[src/rtl/synthesijer_fconv_issue.sv]
// Issue/collect sequencer in front of the long-to-double converter: one req -> one nd pulse -> result capture + done pulse.
// Latency L+2 cycles (L = converter latency); req is ignored while busy. SYNTHESIJER_FCONV_TIMEOUT_EN adds the timeout abort.
module synthesijer_fconv_issue #(
    parameter int WIDTH          = 64,
    parameter int TIMEOUT_CYCLES = 64,
    parameter int CNT_W          = 7
) (
    input  logic             clk,
    input  logic             reset,
    input  logic             req,
    input  logic [WIDTH-1:0] operand,
    output logic             ready,
    output logic             busy,
    output logic [WIDTH-1:0] op_a,
    output logic             op_nd,
    input  logic [WIDTH-1:0] op_result,
    input  logic             op_valid,
    output logic [WIDTH-1:0] result,
    output logic             done,
    output logic             timeout
);

    typedef enum logic [1:0] {
        S_IDLE  = 2'd0,
        S_ISSUE = 2'd1,
        S_WAIT  = 2'd2
    } state_t;

    state_t           state_q;
    logic [WIDTH-1:0] op_a_q;
    logic [WIDTH-1:0] result_q;
    logic             ready_q;
    logic             busy_q;
    logic             op_nd_q;
    logic             done_q;
    logic             timeout_q;
    logic             cnt_expired;

`ifdef SYNTHESIJER_FCONV_TIMEOUT_EN
    localparam logic [CNT_W-1:0] CNT_LAST = CNT_W'(TIMEOUT_CYCLES - 1);

    logic [CNT_W-1:0] cnt_q;
    logic [CNT_W-1:0] cnt_d;

    // Counter reads 0 during ISSUE, so the abort lands TIMEOUT_CYCLES cycles after nd.
    assign cnt_d       = cnt_q + 1'b1;
    assign cnt_expired = (cnt_q == CNT_LAST);
`else
    logic [CNT_W-1:0] cfg_unused;

    assign cfg_unused  = CNT_W'(TIMEOUT_CYCLES);
    assign cnt_expired = 1'b0;
`endif

    always_ff @(posedge clk or negedge reset) begin
        if (!reset) begin
            state_q   <= S_IDLE;
            op_a_q    <= '0;
            result_q  <= '0;
            ready_q   <= 1'b1;
            busy_q    <= 1'b0;
            op_nd_q   <= 1'b0;
            done_q    <= 1'b0;
            timeout_q <= 1'b0;
`ifdef SYNTHESIJER_FCONV_TIMEOUT_EN
            cnt_q     <= '0;
`endif
        end else begin
            op_nd_q   <= 1'b0;
            done_q    <= 1'b0;
            timeout_q <= 1'b0;
            case (state_q)
                S_IDLE: begin
                    if (req) begin
                        state_q <= S_ISSUE;
                        op_a_q  <= operand;
                        op_nd_q <= 1'b1;
                        ready_q <= 1'b0;
                        busy_q  <= 1'b1;
`ifdef SYNTHESIJER_FCONV_TIMEOUT_EN
                        cnt_q   <= '0;
`endif
                    end
                end
                S_ISSUE, S_WAIT: begin
                    // A result arriving on the expiry cycle still counts as success.
                    if (op_valid) begin
                        state_q  <= S_IDLE;
                        result_q <= op_result;
                        done_q   <= 1'b1;
                        ready_q  <= 1'b1;
                        busy_q   <= 1'b0;
                    end else if (cnt_expired) begin
                        state_q   <= S_IDLE;
                        timeout_q <= 1'b1;
                        ready_q   <= 1'b1;
                        busy_q    <= 1'b0;
                    end else begin
                        state_q <= S_WAIT;
`ifdef SYNTHESIJER_FCONV_TIMEOUT_EN
                        cnt_q   <= cnt_d;
`endif
                    end
                end
                default: begin
                    state_q <= S_IDLE;
                    ready_q <= 1'b1;
                    busy_q  <= 1'b0;
                end
            endcase
        end
    end

    assign ready   = ready_q;
    assign busy    = busy_q;
    assign op_a    = op_a_q;
    assign op_nd   = op_nd_q;
    assign result  = result_q;
    assign done    = done_q;
    assign timeout = timeout_q;

endmodule
[config.mk]
export PLATFORM = asap7
export DESIGN_NAME = synthesijer_fconv_issue
export DESIGN_NICKNAME = d
export VERILOG_FILES = /design/src/rtl/synthesijer_fconv_issue.sv
export SDC_FILE = /design/constraint.sdc
export NUM_CORES = 1
export LEC_CHECK = 0
export BUFFER_PORTS_ARGS = -buffer_cell BUFx2_ASAP7_75t_R
export CORE_MARGIN = 1.5
export CORE_UTILIZATION = 40
export CORNER = BC
export CTS_CLUSTER_SIZE = 28
export DETAILED_ROUTE_END_ITERATION = 8
export PLACE_DENSITY_LB_ADDON = 0.3
export SLEW_MARGIN = 20
export SYNTH_ARGS = -nofsm -noshare
export SYNTH_HDL_FRONTEND = slang
export SYNTH_SLANG_ARGS = --single-unit
[constraint.sdc]
# times in ps, capacitances in fF
create_clock -name clk -period 296 [get_ports clk]
set_input_delay 14.8 -clock clk [delete_from_list [all_inputs] [get_ports clk]]
set_output_delay 14.8 -clock clk [all_outputs]
set_load 5 [all_outputs]
==> summary.txt, run 1 <==
Run status
  • Status: complete, no violations

Clock tree
  • Cts repair resizes: 0
  • CTS Sinks: 134
  • Setup bufs post-CTS: 0
  • CTS Buf Count: 17
  • Clock transition at the registers of the reported paths: 12 ps
  • TritonCTS clock tree: built
  • Worst skew pair latency: 61 ps
  • H-tree depth: 4
  • CTS max path bufs: 2
  • CTS Root Cell: BUFx4

Setup path
  • Critical path required time: 344 ps
  • Worst Path Arrival: 291 ps
  • Slowest stage delay, CP: 54 ps
  • WP buf/inv: 1
  • CP Capture Type: flip-flop
  • CP top delay family: XOR/XNOR gates
  • Critical Path, Cell by Cell: XOR2x2 -> AND2x4 -> AO21x2 -> BUFx2
  • Worst-path maximum fanout: 65
  • CP startpoint kind: flip-flop
  • Crit path kind: flip-flop to flip-flop
  • Slowest-stage cell, CP: XOR2x2

Yosys
  • Sequential share of the synthesized area: 58.9%
  • Synthesized cell area: 86.3 sq um
  • Post-synth cell types: 20
  • Synth Instances: 570
  • Mean Syn Cell Area: 0.151 sq um
  • Synthesis-stage register bit count: 134
  • Synth warn: 1

STA
  • Slew headroom: 43.1%
  • Final setup viols: 0
  • RSZ-0062 raised after global routing: false
  • TNS Setup: 0 ps
  • Max Slew Vio Count: 0
  • Fmax: 4110 MHz
  • Final-report hold violation count: 0
  • Clk_skew: 3.80 ps
  • Fin crit share: 82.3%
  • Tightest Pin Transition: 182 ps
  • Final min period: 244 ps

Placement
  • Post-place instance area: 111 sq um
  • HPWL after DPL: 1590 um
  • IO buf count: 263
  • Gpl congestion: 0.558

Drt
  • First-pass DRT Iterations: 3
  • Initial DRC count: 187
  • WL per Instance: 1.82 um
  • DRC: 0
  • Routed WL: 2720 um
  • ANT nets after route: 0
  • DR vias: 8657
  • Drt via density: 5.79

Pwr
  • PD cells: 26000 mW/mm^2
  • Leak: 67.9 nW
  • Max VDD drop: 8.68 mV

Die
  • Die Y: 17.7 um
  • Die Wd: 17.7 um
  • Ports: 265
  • # rows: 53
  • Die ar.: 313 sq um
  • Initial core utilization: 41.2%
  • Core area: 209 sq um

GRT
  • Total global routing track utilization: 9.06%
  • Largest net degree at the start of global routing: 66
  • Number of global-route vias before repair: 7114
  • Congestion Overflow GR: 0
  • First-pass GRT wire length: 3720 um

Layout
  • Share of cells above drive strength 1: 57.7%
  • Area delta synth->final: 69.9%
  • Nets@finish: 1507
  • Design area: 147 sq um
  • Commonest non-fill, non-tap cells in the layout: BUFx2, INVx1, DFFASRHQNx1, TIEHIx1, AO21x1
  • # diodes: 0
  • Most common cell after layout, fill and taps aside: BUFx2

Min path
  • Min-Delay Path Class: input pin to flip-flop

Job
  • # Max-Cap Violations: 0
## path summary, 6_finish.rpt
kind,startpoint,to,slack (ps),depth (start not counted)
max in group asynchronous,reset,op_a[28],214,5
worst max-delay path,state_q[0],result[62],52,4
min in group asynchronous,reset,ready,7,5
worst max register to register,state_q[0],result[62],52,4
worst min-delay path,op_result[31],result[31],0.8,5
worst min register to register,ready,ready,40,1
## what timing repair did
item,4_1_cts,5_1_grt
hold buffers,218,201
setup endpoints to repair,0,0
endpoints found under the hold margin,182,95
## Yosys cell counts, drive strengths merged
cell type	count	share of area, %
TIELO	1	0.051
NAND3	1	0.19
TIEHI	1	0.051
AND2	64	6.6
AOI21	65	8.8
BUF	36	4.8
OA21	2	0.24
XOR2	1	0.19
MAJ	1	0.15
INV	135	6.9
DFFASRHQN	134	59
OR2	2	0.20
AO21	127	13
## metrics by stage
| stage | std cells | hold WS (ps) | total power, mW | setup WS, ps | util [%] |
|---|---|---|---|---|---|
| 2_1_floorplan | 703 | -11.0 | 2.39 | 138 | - |
| 3_3_place_gp | 1043 | 29.6 | 2.79 | 86.1 | 53.0 |
| 3_5_place_dp | 1043 | 29.7 | 2.80 | 84.1 | 53.0 |
| 4_1_cts | 1293 | -25.0 | 3.71 | 69.2 | 63.0 |
| 5_1_grt | 1494 | 0.0326 | 3.92 | 44.3 | 70.0 |
| 6_report | 1494 | 0.799 | 3.80 | 52.4 | 70.0 |
## routing by layer
layer	track usage [%]	up-vias	wire [um]
M7	0	-	0
M6	0	0	0
M5	2.51	2	105
M4	7.55	139	465
M3	16.1	795	1280
M2	18.9	4502	864
M1	-	3219	-
## worst reg2reg max path: cells and delay by family, from the launching register on
kind            cells  stage delay [ps]
simple gates        1               45
compound gates      1               66
flops               1               52
buf+inv             1               13
xor+xnor            1               54
## area by class of cell
class	count	area (sq um)
tie	135	5.90
timing repair buffer	689	50.6
clock inverter	12	1.11
sequential	134	50.8
clock buffer	20	3.85
inverter	135	5.92
tap	106	3.09
fill	953	62.9
multi-input combinational	263	25.3
## flip-flops by register name, indices dropped and copies added (netlist names)
name and flops:
ready 1, result 64, op_nd 1, busy 1
done 1, state_q 2, op_a 64
## cell families after synthesis
group	synth area share, %
buf+inv	11.7
fa+ha+maj	0.152
xor+xnor	0.186
simple gates	6.95
compound gates	22.1
other cells	0.101
flops	58.9
## where the power goes
group | leakage (nW) | switching [mW] | internal (mW)
clock network | 4.48 | 0.308 | 0.387
logic | 48.1 | 1.06 | 0.831
registers | 15.4 | 0.180 | 1.04
No activity file was read; power rests on OpenSTA's default activity.
==> run 2: changes to the inputs <==
==> constraint.sdc (replaced) <==
# times in ps, capacitances in fF
create_clock -name clk -period 230 [get_ports clk]
set_input_delay 11.5 -clock clk [delete_from_list [all_inputs] [get_ports clk]]
set_output_delay 11.5 -clock clk [all_outputs]
set_load 5 [all_outputs]
==> summary.txt, run 2 (synthesis results as in run 1) <==
Die
  • Die Y: 17.7 um
  • Core area: 209 sq um
  • Die Wd: 17.7 um
  • Ports: 265
  • # rows: 53
  • Initial core utilization: 41.2%
  • Die ar.: 313 sq um

GRT
  • Congestion Overflow GR: 0
  • Largest net degree at the start of global routing: 66
  • First-pass GRT wire length: 3800 um
  • Grt M4 use: 6.92%
  • GR Util M3: 16.7%
  • Layer carrying the most global-route usage: M2
  • Total global routing track utilization: 9.30%
  • M2 Usage GRT: 19.3%
  • Number of global-route vias before repair: 7319

Setup path
  • Critical Path, Cell by Cell: XOR2x2 -> AND2x4 -> BUFx6f -> AO21x1 -> BUFx2
  • CP startpoint kind: flip-flop
  • CP top delay family: flip-flops
  • Worst-path maximum fanout: 26
  • Worst Path Arrival: 242 ps
  • Critical path required time: 275 ps
  • CP Capture Type: flip-flop
  • Slowest-stage cell, CP: DFFASRHQNx1
  • Crit. Startpoint: state_q[0]
  • Crit path kind: flip-flop to flip-flop
  • Slowest stage delay, CP: 52 ps
  • WP buf/inv: 2
  • Launching point of the worst reg2reg path: state_q[0]

STA
  • Final setup viols: 0
  • Clk_skew: 3.73 ps
  • Final min period: 196 ps
  • Max Slew Vio Count: 0
  • RSZ-0062 raised after global routing: false
  • Fmax: 5090 MHz
  • Tightest Pin Transition: 115 ps
  • Slew headroom: 63.9%
  • Final-report hold violation count: 0
  • Fin crit share: 85.4%
  • TNS Setup: 0 ps

Drt
  • ANT nets after route: 0
  • M2 WL: 882 um
  • Drt via density: 5.70
  • WL per Instance: 1.85 um
  • Routed WL: 2840 um
  • First-pass DRT Iterations: 4
  • DR vias: 8755
  • Initial DRC count: 133
  • Wire length on M4: 451 um
  • M3 routed WL: 1380 um
  • DRC: 0

Layout
  • Most common cell after layout, fill and taps aside: BUFx2
  • Final std cells w/o fill: 1535
  • # diodes: 0
  • FILL cells: 897
  • Commonest non-fill, non-tap cells in the layout: BUFx2, INVx1, DFFASRHQNx1, TIEHIx1, AO21x1
  • Area delta synth->final: 73.7%
  • Nets@finish: 1549
  • Share of cells above drive strength 1: 58.9%

Clock tree
  • Post-CTS Hold Buffers: 220
  • CTS Sinks: 134
  • TritonCTS clock tree: built
  • CTS Root Cell: BUFx4
  • CTS Buf Count: 17
  • H-tree depth: 4
  • Cts repair resizes: 0
  • CTS max path bufs: 2
  • Clock transition at the registers of the reported paths: 12 ps
  • Setup bufs post-CTS: 0
  • Worst skew pair latency: 61 ps

Job
  • # Max-Cap Violations: 0

Placement
  • Gpl congestion: 0.556
  • Placed Cells incl. Taps: 1053
  • IO buf count: 263
  • HPWL after DPL: 1650 um

Pwr
  • Leak: 70.1 nW
  • PD cells: 32900 mW/mm^2
  • Max VDD drop: 11.0 mV
  • Post-layout power: 4.93 mW

Min path
  • HP Start: op_result[49]
  • Min-Delay Path Class: input pin to flip-flop

Run status
  • Status: complete, no violations
==> run 2: cell count changes in the layout (fill, tap and decap cells not counted), sizes merged <==
| cell | change |
|---|---|
| BUF | +43 |
| INV | -2 |
==> run 2: area by class of cell <==
| type | instances | area (sq um) | share of cell area [%] |
|---|---|---|---|
| clock inverter | 10 | 0.875 | 0.584 |
| sequential | 134 | 50.8 | 33.9 |
| timing repair buffer | 731 | 54.0 | 36.0 |
| tie | 135 | 5.90 | 3.94 |
| inverter | 135 | 5.92 | 3.95 |
| multi-input combinational | 263 | 25.3 | 16.9 |
| tap | 106 | 3.09 | 2.06 |
| clock buffer | 21 | 3.97 | 2.65 |
==> run 2: path summary, 6_finish.rpt <==
kind / to / slack, ps / depth (start not counted)
worst min-delay path: result[49] / 2 / 5
max in group asynchronous: ready / 150 / 5
worst min register to register: ready / 41 / 1
worst max register to register: result[28] / 34 / 5
worst max-delay path: result[28] / 34 / 5
min in group asynchronous: result[52] / 3 / 5
==> run 2: worst reg2reg max path, stage by stage (launching register included) <==
cell and delay [ps]:
DFFASRHQNx1 52, XOR2x2 36, AND2x4 28, BUFx6f 33, AO21x1 19, BUFx2 14
==> run 2: stage by stage <==
step           hold WS [ps]  setup slack (ps)  area (sq um)  util, %
6_report               2.34              33.6           150     71.5
5_1_grt              -0.345              30.5           150     71.5
4_1_cts               -28.1              38.1           133     63.5
3_5_place_dp           22.8              52.4           112     53.5
3_3_place_gp           23.0              55.1           112     53.5
2_1_floorplan         -14.3              72.1          92.1        -
==> run 2: per-layer routing <==
metal	part of all wire, %	vias up
M1	-	3302
M2	31	4548
M3	49	768
M4	16	137
M5	4.5	0
M6	0	0
M7	0	-
==> run 2: report_power, final <==
| part | leakage (nW) | switching, mW | internal [mW] |
|---|---|---|---|
| logic | 50.4 | 1.39 | 1.09 |
| registers | 15.4 | 0.233 | 1.34 |
| clock network | 4.36 | 0.380 | 0.500 |
